File: src/rtl/cache_pkg.sv
// Shared types for the L3 refill path: controller state encoding, write-buffer
// entry layout and default sizing.
package cache_pkg;

  localparam int unsigned DEF_WBUF_DEPTH   = 4;
  localparam int unsigned CACHE_ADDR_WIDTH = 32;
  localparam int unsigned CACHE_DATA_WIDTH = 32;
  localparam int unsigned WADDR_WIDTH      = CACHE_ADDR_WIDTH - 2;

  typedef enum logic [2:0] {
    ST_IDLE,
    ST_DRAIN,
    ST_RD_REQ,
    ST_RD_WAIT,
    ST_RESP
  } refill_state_e;

  // Stores are tracked by word address; byte offset lives in the enables.
  typedef struct packed {
    logic [WADDR_WIDTH-1:0]      waddr;
    logic [CACHE_DATA_WIDTH-1:0] data;
    logic [3:0]                  be;
  } wbuf_entry_t;

endpackage

File: src/rtl/wbuf_fifo.sv
// Write-through store buffer: circular FIFO with a per-entry word-address
// comparator used by the refill controller for read-after-write ordering.
module wbuf_fifo
  import cache_pkg::*;
#(
  parameter int unsigned DEPTH = DEF_WBUF_DEPTH
) (
  input  logic                   clk,
  input  logic                   rst,
  input  logic                   push_i,
  input  wbuf_entry_t            entry_i,
  input  logic                   pop_i,
  input  logic [WADDR_WIDTH-1:0] match_addr_i,
  output wbuf_entry_t            head_o,
  output logic                   full_o,
  output logic                   empty_o,
  output logic [DEPTH-1:0]       match_o
);

  localparam int unsigned PW = $clog2(DEPTH);
  localparam int unsigned CW = PW + 1;

  wbuf_entry_t      mem_q [DEPTH];
  logic [DEPTH-1:0] valid_q;
  logic [PW-1:0]    wr_ptr_q;
  logic [PW-1:0]    rd_ptr_q;
  logic [CW-1:0]    count_q;
  logic             push_ok;
  logic             pop_ok;

  assign full_o  = (count_q == CW'(DEPTH));
  assign empty_o = (count_q == '0);
  assign pop_ok  = pop_i && !empty_o;
  // A full buffer still accepts a store in the cycle its head is popped.
  assign push_ok = push_i && (!full_o || pop_ok);
  assign head_o  = mem_q[rd_ptr_q];

  always_comb begin
    match_o = '0;
    for (int unsigned i = 0; i < DEPTH; i++) begin
      match_o[i] = valid_q[i] && (mem_q[i].waddr == match_addr_i);
    end
  end

  always_ff @(posedge clk or negedge rst) begin
    if (!rst) begin
      for (int unsigned i = 0; i < DEPTH; i++) begin
        mem_q[i] <= '0;
      end
      valid_q  <= '0;
      wr_ptr_q <= '0;
      rd_ptr_q <= '0;
      count_q  <= '0;
    end else begin
      if (pop_ok) begin
        valid_q[rd_ptr_q] <= 1'b0;
        rd_ptr_q          <= rd_ptr_q + 1'b1;
      end
      if (push_ok) begin
        mem_q[wr_ptr_q]   <= entry_i;
        valid_q[wr_ptr_q] <= 1'b1;
        wr_ptr_q          <= wr_ptr_q + 1'b1;
      end
      count_q <= count_q + CW'(push_ok) - CW'(pop_ok);
    end
  end

endmodule

File: src/rtl/l3_refill_ctrl.sv
// L3 miss refill controller: posts write-through stores from a small buffer,
// drains matching stores before a refill read, and returns the read word.
module l3_refill_ctrl
  import cache_pkg::*;
#(
  parameter int unsigned ADDR_WIDTH = CACHE_ADDR_WIDTH,
  parameter int unsigned DATA_WIDTH = CACHE_DATA_WIDTH,
  parameter int unsigned WBUF_DEPTH = DEF_WBUF_DEPTH
) (
  input  logic                  clk,
  input  logic                  rst,
  input  logic                  rd_miss_i,
  input  logic                  wr_en_i,
  input  logic [ADDR_WIDTH-1:0] addr_i,
  input  logic [DATA_WIDTH-1:0] wr_data_i,
  input  logic [3:0]            byte_en_i,
  output logic                  mem_valid_o,
  output logic [DATA_WIDTH-1:0] mem_data_o,
  output logic                  stall_o,
  output logic                  bus_req_o,
  output logic                  bus_we_o,
  output logic [ADDR_WIDTH-1:0] bus_addr_o,
  output logic [DATA_WIDTH-1:0] bus_wdata_o,
  output logic [3:0]            bus_be_o,
  input  logic                  bus_gnt_i,
  input  logic                  bus_rvalid_i,
  input  logic [DATA_WIDTH-1:0] bus_rdata_i
);

  localparam int unsigned AW_W = ADDR_WIDTH - 2;

  refill_state_e         state_q;
  logic                  bus_req_q;
  logic                  bus_we_q;
  logic [ADDR_WIDTH-1:0] bus_addr_q;
  logic [DATA_WIDTH-1:0] bus_wdata_q;
  logic [3:0]            bus_be_q;
  logic                  mem_valid_q;
  logic [DATA_WIDTH-1:0] mem_data_q;

  wbuf_entry_t            push_entry;
  wbuf_entry_t            head;
  logic [WADDR_WIDTH-1:0] miss_waddr;
  logic [WBUF_DEPTH-1:0]  match_vec;
  logic                   full;
  logic                   empty;
  logic                   push;
  logic                   pop;
  logic                   hit;
  logic                   unused_addr_lsb;

  assign unused_addr_lsb = ^addr_i[1:0];
  assign miss_waddr      = WADDR_WIDTH'(addr_i[ADDR_WIDTH-1:2]);
  assign push_entry      = '{waddr: miss_waddr,
                             data:  CACHE_DATA_WIDTH'(wr_data_i),
                             be:    byte_en_i};

  assign pop     = bus_req_q && bus_we_q && bus_gnt_i;
  assign push    = wr_en_i && (!full || pop);
  assign stall_o = wr_en_i && full && !pop;
  // A store pushed this cycle counts as buffered for the RAW check.
  assign hit     = (|match_vec) || (push && (push_entry.waddr == miss_waddr));

  wbuf_fifo #(
    .DEPTH(WBUF_DEPTH)
  ) u_wbuf (
    .clk         (clk),
    .rst         (rst),
    .push_i      (push),
    .entry_i     (push_entry),
    .pop_i       (pop),
    .match_addr_i(miss_waddr),
    .head_o      (head),
    .full_o      (full),
    .empty_o     (empty),
    .match_o     (match_vec)
  );

  always_ff @(posedge clk or negedge rst) begin
    if (!rst) begin
      state_q     <= ST_IDLE;
      bus_req_q   <= 1'b0;
      bus_we_q    <= 1'b0;
      bus_addr_q  <= '0;
      bus_wdata_q <= '0;
      bus_be_q    <= '0;
      mem_valid_q <= 1'b0;
      mem_data_q  <= '0;
    end else begin
      mem_valid_q <= 1'b0;
      mem_data_q  <= '0;
      unique case (state_q)
        ST_IDLE, ST_DRAIN: begin
          // Decisions wait for any posted write to be granted first, so the
          // buffer contents seen by the match logic are never mid-pop.
          if (bus_req_q) begin
            if (bus_gnt_i) begin
              bus_req_q   <= 1'b0;
              bus_we_q    <= 1'b0;
              bus_addr_q  <= '0;
              bus_wdata_q <= '0;
              bus_be_q    <= '0;
            end
          end else if (rd_miss_i && !hit) begin
            state_q     <= ST_RD_REQ;
            bus_req_q   <= 1'b1;
            bus_we_q    <= 1'b0;
            bus_addr_q  <= {addr_i[ADDR_WIDTH-1:2], 2'b00};
            bus_wdata_q <= '0;
            bus_be_q    <= '0;
          end else begin
            state_q <= rd_miss_i ? ST_DRAIN : ST_IDLE;
            if (!empty) begin
              bus_req_q   <= 1'b1;
              bus_we_q    <= 1'b1;
              bus_addr_q  <= {AW_W'(head.waddr), 2'b00};
              bus_wdata_q <= DATA_WIDTH'(head.data);
              bus_be_q    <= head.be;
            end
          end
        end
        ST_RD_REQ: begin
          if (bus_gnt_i) begin
            state_q    <= ST_RD_WAIT;
            bus_req_q  <= 1'b0;
            bus_addr_q <= '0;
          end
        end
        ST_RD_WAIT: begin
          if (bus_rvalid_i) begin
            state_q     <= ST_RESP;
            mem_valid_q <= 1'b1;
            mem_data_q  <= bus_rdata_i;
          end
        end
        ST_RESP: state_q <= ST_IDLE;
        default: state_q <= ST_IDLE;
      endcase
    end
  end

  assign mem_valid_o = mem_valid_q;
  assign mem_data_o  = mem_data_q;
  assign bus_req_o   = bus_req_q;
  assign bus_we_o    = bus_we_q;
  assign bus_addr_o  = bus_addr_q;
  assign bus_wdata_o = bus_wdata_q;
  assign bus_be_o    = bus_be_q;

endmodule
File: config.mk
export PLATFORM = ihp-sg13g2
export DESIGN_NAME = l3_refill_ctrl
export DESIGN_NICKNAME = d
export VERILOG_FILES = /design/src/rtl/cache_pkg.sv /design/src/rtl/wbuf_fifo.sv /design/src/rtl/l3_refill_ctrl.sv
export SDC_FILE = /design/constraint.sdc
export NUM_CORES = 1
export LEC_CHECK = 0
export BUFFER_PORTS_ARGS = -buffer_cell sg13g2_buf_1
export CELL_PAD_IN_SITES_DETAIL_PLACEMENT = 0
export CELL_PAD_IN_SITES_GLOBAL_PLACEMENT = 1
export CORE_UTILIZATION = 44
export DETAILED_ROUTE_END_ITERATION = 8
export MAX_ROUTING_LAYER = Metal4
export PLACE_DENSITY_LB_ADDON = 0.1
export SETUP_SLACK_MARGIN = 0.15
export SLEW_MARGIN = 30
export SYNTH_ARGS = -nofsm -noshare
export SYNTH_HDL_FRONTEND = slang
export SYNTH_HIERARCHICAL = 1
export SYNTH_SLANG_ARGS = --single-unit
File: constraint.sdc
create_clock -name clk -period 2.9 [get_ports clk]
set_clock_uncertainty 0.1 [all_clocks]
set_input_delay 0.58 -clock clk [delete_from_list [all_inputs] [get_ports clk]]
set_output_delay 0.58 -clock clk [all_outputs]
set_load 0.03 [all_outputs]
==> results of run 1 <==
==> report_power, final <==
| part | internal, uW | total [uW] | switching (uW) |
|---|---|---|---|
| Clock | 2640 | 4150 | 1500 |
| Sequential | 10300 | 11300 | 999 |
| Combinational | 3440 | 6240 | 2800 |
| Total | 16400 | 21700 | 5300 |
==> sequential cells by signal (all words and copies together) (netlist names) <==
register and flops:
bus_addr_o 32, u_wbuf/valid_q 4, mem_valid_o 1, bus_req_o 1, bus_be_o 4, u_wbuf/count_q 3
mem_data_o 32, state_q 3, bus_wdata_o 32, u_wbuf/wr_ptr_q 2, u_wbuf/rd_ptr_q 2, bus_we_o 1
u_wbuf/mem_q 264
==> per-stage QoR <==
stage / utilization (%) / hold WS [ns]
6_report: 50.9 / 0.171
3_3_place_gp: 47.6 / 0.163
3_5_place_dp: 47.6 / 0.167
2_1_floorplan: - / 0.176
4_1_cts: 50.9 / 0.175
5_1_grt: 50.9 / 0.181
==> cell usage after synthesis, types with 9 or more instances <==
cell      count  area, um^2
dfrbpq_1    381       18700
mux2_1      264        4790
xor2_1       82        1190
and2_1       69         626
mux4_1       66        2510
nand3_1      63         572
buf_1        48         348
nand4_1      45         490
o21ai_1      41         372
a21o_1       40         508
xnor2_1      37         537
nor4_1       26         283
inv_1        18        98.0
buf_16       16         726
buf_4        16         232
nor2_1       14         102
nand2b_1     12         109
buf_2         9        81.6
nor2b_1       9        81.6
nor3_1        9        81.6
==> layout make-up <==
class	instances	area, um^2
Clock buffer	58	2410
Multi-Input combinational cell	810	12600
Fill cell	3933	35900
Timing Repair Buffer	439	3450
Sequential cell	381	18700
Inverter	18	98.0
==> per-layer routing <==
| metal | vias to the layer above | GRT usage (%) | wire (um) |
|---|---|---|---|
| Metal1 | 5913 | - | - |
| Metal2 | 5439 | 20.3 | 32900 |
| Metal4 | 0 | 0.0537 | 690 |
| Metal5 | - | - | 0 |
| Metal3 | 66 | 16.8 | 34000 |
==> cells by family after synthesis <==
logic type	after synthesis	share of synthesized area [%]
muxes	330	22.2
buffers and inverters	111	4.81
xor gates and xnor gates	119	5.26
and+or+nand+nor	267	7.82
DFF	381	56.8
AOI/OAI and AO/OA	94	3.06
==> how the worst max path moves through the flow <==
| stage | startpoint | end | slack [ns] |
|---|---|---|---|
| after floorplan | addr_i[12] | bus_wdata_o[16] | 0.64 |
| final | addr_i[3] | bus_wdata_o[22] | 0.51 |
| after CTS | addr_i[3] | bus_wdata_o[22] | 0.52 |
| after global routing | addr_i[3] | bus_wdata_o[22] | 0.37 |
| after global placement | addr_i[3] | bus_wdata_o[30] | 0.13 |
| after detailed placement | addr_i[3] | bus_wdata_o[30] | 0.14 |
==> reports/qor_table.md, run 1 <==
| Result | Value |
|:---|:---|
| Number of cells in the finished layout apart from fillers | 1,706 |
| Number of hold buffers added after CTS | 0 |
| Critical Path, Cell by Cell | buf_1 -> xor2_1 -> nor4_1 -> nand4_1 -> nor4_1 -> buf_1 -> nor3_1 -> and2_1 -> nor3_2 -> buf_8 -> buf_1 -> a21o_1 |
| Die span in y | 308 um |
| Total gr overflow | 0 |
| Library cell appearing most often on the critical path | buf_1 |
| Setup_tns | 0 ns |
| Share of layout cells above drive strength 1 | 6.51% |
| Crit-path max FO | 8 |
| Routed wirelength normalized by instance count | 39.6 um |
| Latest clock arrival within the worst-skew pair | 0.34 ns |
| Via density per instance | 6.69 |
| Final nets | 1,813 |
| Reg2reg path depth | 11 |
| CTS Root Cell | buf_8 |
| Count of cells resized by post-cts repair | 0 |
| Number of nets produced by synthesis | 1,408 |
| Number of global-route vias before repair | 13,100 |
| Worst setup SP type | input port |
| Post-Place Setup Slack | 0.140 ns |
| Worst Tran Pin Value | 0.879 ns |
| Number of maximum-capacitance constraint violations | 0 |
| Worst max-slew margin expressed relative to the limit | 64.9% |
| End of the worst hold path | bus_addr_o[0] |
| Placeable core region | 73,200 um^2 |
| Setup repair after global routing missed its margin | false |
| Tapcell Cnt | 0 |
| Number of nets with antenna violations after detailed routing | 0 |
| Syn_area_per_cell | 25.2 um^2 |
| Total stage count of the critical path | 12 |
| Reg-to-reg critical path startpoint | u_wbuf/mem_q[37] |
| H-tree level count | 3 |
| Leakage Power | 2.50 uW |
| Least setup slack across all paths after layout | 0.508 ns |
| Worst stage delay on the critical path | 0.32 ns |
| Clock transition at the register clock pins on the worst setup and hold paths after CTS | 0.03 ns |
| Critical register-to-register path endpoint | bus_wdata_o[22] |
| Post-placement cell area | 34,800 um^2 |
| Final weighted congestion in routability-driven placement | 0.592 |
| Cell type of the slowest stage on the worst timing path | nor4_1 |
| Die outline width | 308 um |
| Number of flip-flops and latches in the synthesized netlist | 381 |
| Clock Sinks | 381 |
| Synthesis warning total | 4 |
| Delay-heaviest family, CP | simple AND/OR/NAND/NOR gates |
| Maximum number of pins on one net before global-route repair | 9 |
| Unique cell type count in the Yosys netlist | 32 |
| Dpl hpwl | 51,800 um |
| Wire length of the first global-routing pass | 101,000 um |
| Inst Count DP | 1,648 |
| Final count of negative-setup-slack endpoints | 0 |
| Final cycle utilization of the critical path | 82.5% |
| Total via count after detailed routing | 11,400 |
| Sequential fraction of the synthesis area | 56.8% |
| Worst Hold Depth | 1 |
| Starting DRT DRC Count | 427 |
| Synthesized cell area | 32,900 um^2 |
| Data required time at the worst endpoint | 3.01 ns |
| First-pass detailed-route iteration total | 4 |
| Initial cell density of the core | 44.9% |
| CTS max path bufs | 3 |
| Number of top-level design ports | 210 |
| Die area | 95,000 um^2 |
| Final min period | 2.39 ns |
| Area grow syn2layout | 13.3% |
| GRT Total Usage | 12.7% |
| TritonCTS buffer count | 57 |
| Instance count of the mapped netlist | 1,302 |
| Data arrival time at the worst-slack endpoint | 2.51 ns |
| Number of max-fanout violations in the final report | 0 |
| Path class of the lowest-slack min-delay path | reg -> reg |
| Fin. max-slew vios | 0 |
| Antenna Cells | 0 |
| Highest attainable clock frequency | 418 MHz |
| Min-delay src | bus_addr_o[0] |
| Most frequent cells in the layout | buf_1 (390), dfrbpq_1 (381), mux2_1 (264) |
| Max VDD drop | 0.00920 V |
| Number of buffers added for setup after CTS | 0 |
| Reg-to-reg slack, setup | 0.71 ns |
| Post-route design area | 37,200 um^2 |
| TritonCTS clock tree | built |
| Residual DRC count | 0 |
| Number of antenna violations at the first check in global routing | 0 |
| Number of endpoints with negative hold slack in the final report | 0 |
| Count of buffers from port buffering | 207 |
| Leading register cell type out of synthesis | dfrbpq_1 |
| Status | complete, no violations |
| CP Capture Type | register |
| Overall power after layout | 21,700 uW |
| Worst path buffer plus inverter count | 4 |
| Critical path class | in -> reg |
| Number of cell rows | 71 |
| PD cells | 582 nW/um^2 |
| Final WL | 67,600 um |
| Commonest non-fill, non-tap cell in the layout | buf_1 |
(Power assumes the default switching activity.)
==> inputs of run 2 (changes only) <==
ABC_AREA = 1   (was unset)
clock period = 2.32 ns   (was 2.9 ns; I/O delays follow)
==> reports/qor_table.md, run 2 <==
| Result | Value | Delta |
|:---|:---|:---|
| Setup repair after global routing missed its margin | false |  |
| Wire length on Metal2 | 40,000 um | +22% |
| Final min period | 2.12 ns |  |
| Crit-path max FO | 8 | unchanged |
| Number of cells in the finished layout apart from fillers | 2,716 | +59% |
| Multi-input combinational cell area | 12,600 um^2 | about the same |
| CP Capture Type | register |  |
| Share of layout cells above drive strength 1 | 8.51% | +2.0 points |
| Routed wirelength normalized by instance count | 31.5 um | -21% |
| Register name with the most flops | u_wbuf/mem_q |  |
| Antenna Cells | 0 | unchanged |
| Data arrival time at the worst-slack endpoint | 2.18 ns | -0.33 ns |
| Most numerous cell types in the synthesized netlist | nand2_1 (521), dfrbpq_1 (381), o21ai_1 (276) |  |
| Max VDD drop | 0.0205 V | +120% |
| Total gr overflow | 0 | unchanged |
| Number of antenna violations at the first check in global routing | 0 | unchanged |
| CTS max path bufs | 3 | unchanged |
| Number of hold buffers added after CTS | 0 | unchanged |
| GRT Total Usage | 15.2% | +2.4 points |
| Number of global-route vias before repair | 17,900 | +37% |
| Path class of the lowest-slack min-delay path | reg -> reg |  |
| Cell type of the slowest stage on the worst timing path | nand4_1 |  |
| Post-placement cell area | 37,600 um^2 | +8.0% |
| Final count of negative-setup-slack endpoints | 0 | unchanged |
| Critical path class | in -> reg |  |
| Post-synth top area share | 53.4% | -3.4 points |
| Synthesized cell area | 34,900 um^2 | +6.4% |
| Highest attainable clock frequency | 472 MHz |  |
| TritonCTS buffer count | 57 | unchanged |
| Final WL | 85,500 um | +26% |
| Final-layout fill cell count | 4,573 | +16% |
| Die area | 100,000 um^2 | +5.6% |
| Synthesis warning total | 4 | unchanged |
| Number of flip-flops and latches in the synthesized netlist | 381 | unchanged |
| Dpl hpwl | 68,000 um | +31% |
| Largest cells by area after synthesis | dfrbpq_1 (53%), nand2_1 (11%), o21ai_1 (7.2%), a22oi_1 (7.0%), inv_1 (3.8%) |  |
| Setup_tns | 0 ns | unchanged |
| Leakage Power | 2.61 uW | +4.3% |
| Die outline width | 317 um | +2.8% |
| Number of maximum-capacitance constraint violations | 0 | unchanged |
| Wire length on Metal4 | 3200 um | +360% |
| Final nets | 2,823 | +56% |
| Number of nets produced by synthesis | 2,283 | +62% |
| TritonCTS clock tree | built |  |
| Tapcell Cnt | 0 | unchanged |
| Worst path buffer plus inverter count | 4 | unchanged |
| Number of nets with antenna violations after detailed routing | 0 | unchanged |
| Worst setup SP type | input port |  |
| Clock Sinks | 381 | unchanged |
| Commonest non-fill, non-tap cell in the layout | nand2_1 |  |
| Leading register cell type out of synthesis | dfrbpq_1 |  |
| Residual DRC count | 0 | unchanged |
| Unique cell type count in the Yosys netlist | 30 | -6.3% |
| Clock transition at the register clock pins on the worst setup and hold paths after CTS | 0.02 ns | about the same |
| Initial cell density of the core | 44.4% | -0.48 points |
| Max FFs per register | 264 | unchanged |
| Die span in y | 317 um | +2.8% |
| Sequential fraction of the synthesis area | 53.4% | -3.4 points |
| Total via count after detailed routing | 17,100 | +50% |
| Most frequent cells in the layout | nand2_1 (519), buf_1 (508), dfrbpq_1 (381) |  |
| Metal3 routed wirelength | 42,300 um | +24% |
| Final weighted congestion in routability-driven placement | 0.697 | +18% |
| Dominant cell type by area after synthesis | dfrbpq_1 |  |
| Final cycle utilization of the critical path | 91.4% |  |
| Placeable core region | 78,700 um^2 | +7.5% |
| Latest clock arrival within the worst-skew pair | 0.29 ns | -0.05 ns |
| H-tree level count | 3 | unchanged |
| Via density per instance | 6.31 | -5.7% |
| Area grow syn2layout | 15.7% |  |
| Worst Tran Pin Value | 0.364 ns | -0.515 ns |
| Critical Path, Cell by Cell | buf_1 -> buf_2 -> a22oi_1 -> nand4_1 -> nor2_1 -> nand2_1 -> nor2_2 -> or2_1 -> nor3_2 -> nand2_2 -> nand3_1 -> buf_4 -> nand4_1 -> buf_2 -> nand2_1 |  |
| Number of top-level design ports | 210 | unchanged |
| Worst stage delay on the critical path | 0.21 ns | -0.11 ns |
| Starting DRT DRC Count | 1,018 | +140% |
| First-pass detailed-route iteration total | 7 | +3 |
| Maximum number of pins on one net before global-route repair | 9 | unchanged |
| Instance count of the mapped netlist | 2,177 | +67% |
| Count of buffers from port buffering | 207 | unchanged |
| Inst Count DP | 2,652 | +61% |
| Number of cell rows | 74 | +4.2% |
| Number of endpoints with negative hold slack in the final report | 0 | unchanged |
| Syn_area_per_cell | 16.1 um^2 | -36% |
| Library cell with the highest instance count after synthesis | nand2_1 |  |
| Wire length of the first global-routing pass | 129,000 um | +28% |
| Post-route design area | 40,400 um^2 | +8.6% |
| FF+latch area | 18,700 um^2 | unchanged |
| Delay-heaviest family, CP | simple AND/OR/NAND/NOR gates |  |
| Data required time at the worst endpoint | 2.38 ns | -0.63 ns |
| Status | complete, no violations |  |
| Number of max-fanout violations in the final report | 0 | unchanged |
| CTS Root Cell | buf_16 |  |
| Fin. max-slew vios | 0 | unchanged |
| Overall power after layout | 27,200 uW | +25% |
| PD cells | 673 nW/um^2 | +16% |
| Worst max-slew margin expressed relative to the limit | 85.5% | +21 points |
run 2: tightest hold or removal path: stages (launching register included):
cell,delay (ns)
dfrbpq_1,0.17
inv_1,0.03
a21oi_1,0.03
run 2: layout make-up:
class | instances | share of cell area, %
sequential | 381 | 46.2
multi-input combinational | 1407 | 31.2
clock buffer | 58 | 6.45
timing repair buffer | 625 | 12.9
inverter | 245 | 3.34
run 2: worst paths after layout:
check	start	endpoint	slack, ns	cells past startpoint
setup / recovery	addr_i[4]	bus_wdata_o[27]	0.20	15
setup reg to reg	u_wbuf/mem_q[44]	bus_addr_o[31]	0.29	16
max in group asynchronous	rst	u_wbuf/mem_q[79]	0.95	4
hold reg to reg	bus_addr_o[1]	bus_addr_o[1]	0.16	2
min in group asynchronous	rst	u_wbuf/mem_q[245]	0.63	2
hold / removal	bus_addr_o[1]	bus_addr_o[1]	0.16	2
run 2: where the power goes:
group | total, uW | internal [uW] | switching, uW
registers | 14000 | 12500 | 1470
logic | 7660 | 3000 | 4660
clock network | 5540 | 3600 | 1940
total | 27200 | 19100 | 8070
run 2: logic make-up after synthesis:
logic type,share of synthesized area (%)
and+or+nand+nor,20.4
buffers and inverters,10.6
DFF,53.4
xor gates and xnor gates,1.20
AOI/OAI and AO/OA,14.4
run 2: what timing repair did:
item,CTS,global route
setup buffers,0,6
endpoints found under the setup margin,20,70
gates cloned,0,0
resized for setup,3,25
pin swaps,1,8
run 2: through the flow:
| step | hold WS, ns | utilization [%] | setup slack (ns) |
|---|---|---|---|
| 5_1_grt | 0.180 | 51.4 | 0.145 |
| 6_report | 0.164 | 51.4 | 0.199 |
| 3_5_place_dp | 0.156 | 47.8 | -0.267 |
| 3_3_place_gp | 0.154 | 47.8 | -0.201 |
| 2_1_floorplan | 0.167 | - | 0.330 |
| 4_1_cts | 0.164 | 51.1 | 0.141 |
run 2: per-layer routing:
metal | vias up | GRT usage (%) | part of all wire (%)
Metal1 | 8683 | - | -
Metal2 | 8014 | 24.6 | 47
Metal3 | 436 | 19.6 | 49
Metal4 | 0 | 0.144 | 3.7
Metal5 | - | - | 0
==> inputs of run 3 (changes only) <==
ABC_AREA = 0   (was 1)
CTS_BUF_LIST = sg13g2_buf_4   (was unset)
MAX_ROUTING_LAYER = unset   (was Metal4)
==> reports/qor_table.md, run 3 (synthesized netlist as in run 1, its figures left out) <==
| Result | Value | Delta |
|:---|:---|:---|
| First-pass detailed-route iteration total | 5 | -2 |
| Placeable core region | 73,200 um^2 | -7.0% |
| Clock Sinks | 381 | unchanged |
| Leakage Power | 2.44 uW | -6.5% |
| Hold Slack | 0.127 ns | -0.0370 ns |
| Post-Place Setup Slack | -0.245 ns | +0.0223 ns |
| Initial cell density of the core | 44.9% | +0.48 points |
| GRT Total Usage | 9.34% | -5.8 points |
| Number of buffers added for setup after CTS | 0 | unchanged |
| Worst Tran Pin Value | 0.473 ns | +0.108 ns |
| Worst max-slew margin expressed relative to the limit | 81.1% | -4.3 points |
| Final nets | 1,934 | -31% |
| Critical path class | in -> reg |  |
| Commonest non-fill, non-tap cell in the layout | dfrbpq_1 |  |
| TritonCTS buffer count | 86 | +51% |
| Max FFs per register | 264 | unchanged |
| Final weighted congestion in routability-driven placement | 0.480 | -31% |
| CP Capture Type | register |  |
| Number of max-fanout violations in the final report | 1 | +1 |
| TritonCTS clock tree | built |  |
| Die outline width | 308 um | -2.7% |
| Die area | 95,000 um^2 | -5.3% |
| Maximum number of pins on one net before global-route repair | 17 | +8 |
| Most frequent cells in the layout | dfrbpq_1 (380), buf_1 (378), mux2_1 (264) |  |
| Least setup slack across all paths after layout | 0.293 ns | +0.0942 ns |
| Number of nets with antenna violations after detailed routing | 0 | unchanged |
| PD cells | 670 nW/um^2 | -0.47% |
| Worst setup SP type | input port |  |
| Fin. max-slew vios | 0 | unchanged |
| Wire length of the first global-routing pass | 101,000 um | -22% |
| Via density per instance | 6.37 | +0.92% |
| Highest attainable clock frequency | 493 MHz | +4.6% |
| Residual DRC count | 0 | unchanged |
| Reg-to-reg slack, setup | 0.30 ns | about the same |
| Number of maximum-capacitance constraint violations | 0 | unchanged |
| Tapcell Cnt | 0 | unchanged |
| Register name with the most flops | u_wbuf/mem_q |  |
| Number of antenna violations at the first check in global routing | 0 | unchanged |
| Crit-path max FO | 8 | unchanged |
| Clock transition at the register clock pins on the worst setup and hold paths after CTS | 0.05 ns | +0.03 ns |
| H-tree level count | 4 | +1 |
| Final cycle utilization of the critical path | 87.4% | -4.1 points |
| Starting DRT DRC Count | 435 | -57% |
| Antenna Cells | 0 | unchanged |
| Number of cell rows | 71 | -4.1% |
| Max VDD drop | 0.00732 V | -64% |
| Setup_tns | 0 ns | unchanged |
| Final WL | 69,000 um | -19% |
| Total gr overflow | 0 | unchanged |
| Overall power after layout | 25,600 uW | -6.0% |
| Area grow syn2layout | 16.2% |  |
| Final count of negative-setup-slack endpoints | 0 | unchanged |
| Final-layout fill cell count | 3,918 | -14% |
| Data required time at the worst endpoint | 2.56 ns | +0.18 ns |
| Die span in y | 308 um | -2.7% |
| Share of layout cells above drive strength 1 | 12.6% | +4.1 points |
| Count of buffers from port buffering | 207 | unchanged |
| Number of endpoints with negative hold slack in the final report | 0 | unchanged |
| CTS max path bufs | 3 | unchanged |
| Status | complete, but fails checks |  |
| Final min period | 2.03 ns | -0.0942 ns |
| Routed wirelength normalized by instance count | 36.9 um | +17% |
| Data arrival time at the worst-slack endpoint | 2.26 ns | +0.08 ns |
| Number of top-level design ports | 210 | unchanged |
| Violated checks | max-fanout violations |  |
| Dpl hpwl | 52,300 um | -23% |
| CTS Root Cell | buf_4 |  |
| Path class of the lowest-slack min-delay path | in -> reg |  |
| Number of global-route vias before repair | 13,200 | -26% |
| Final core utilization | 52.2% | +0.81 points |
| Total via count after detailed routing | 11,900 | -30% |
| Setup repair after global routing missed its margin | false |  |
| Latest clock arrival within the worst-skew pair | 0.46 ns | +0.17 ns |
## run 3: worst paths after layout
| check | cells after the start | end | startpoint |
|---|---|---|---|
| max reg2reg | 12 | bus_wdata_o[17] | u_wbuf/mem_q[125] |
| max | 14 | bus_wdata_o[17] | addr_i[15] |
| min | 2 | u_wbuf/mem_q[156] | wr_data_i[20] |
| min in group asynchronous | 2 | u_wbuf/mem_q[15] | rst |
| min reg2reg | 1 | bus_addr_o[0] | bus_addr_o[0] |
| max in group asynchronous | 4 | u_wbuf/mem_q[73] | rst |
## run 3: what timing repair did
action,in CTS,in global routing
hold endpoints to repair,0,32
gates resized for setup,0,7
hold buffers,0,32
setup endpoints to repair,0,70
## run 3: through the flow
step           instance area (um^2)  cells
3_5_place_dp                  36000   1708
4_1_cts                       37600   1839
6_report                      38200   1871
5_1_grt                       38200   1871
3_3_place_gp                  36000   1708
2_1_floorplan                 32900   1302
## run 3: area by class of cell
| class | instances | area (um^2) | share of cell area [%] |
|---|---|---|---|
| Inverter | 18 | 98.0 | 0.257 |
| Sequential cell | 381 | 18700 | 48.9 |
| Clock inverter | 34 | 196 | 0.513 |
| Multi-Input combinational cell | 810 | 12700 | 33.2 |
| Clock buffer | 97 | 1410 | 3.69 |
| Timing Repair Buffer | 531 | 5150 | 13.5 |
## run 3: power breakdown
part	internal, uW	switching [uW]	total, uW
Combinational	4680	3550	8220
Sequential	12800	1280	14100
Clock	1580	1670	3250
Total	19100	6500	25600
## run 3: critical path: stages
cell,delay (ns)
buf_1,0.07
buf_1,0.09
buf_1,0.17
xor2_1,0.11
nor4_1,0.18
nand4_1,0.23
nor4_2,0.17
buf_2,0.13
nor3_1,0.06
and2_1,0.11
nor3_2,0.13
buf_2,0.16
buf_8,0.10
a21o_1,0.10
## run 3: layer usage
layer / track usage (%) / up-vias / wire length [um]
Metal1: - / 6202 / -
Metal2: 20.9 / 5616 / 34000
Metal3: 16.7 / 91 / 34000
Metal4: 0.0850 / 2 / 956
Metal5: 0 / - / 12
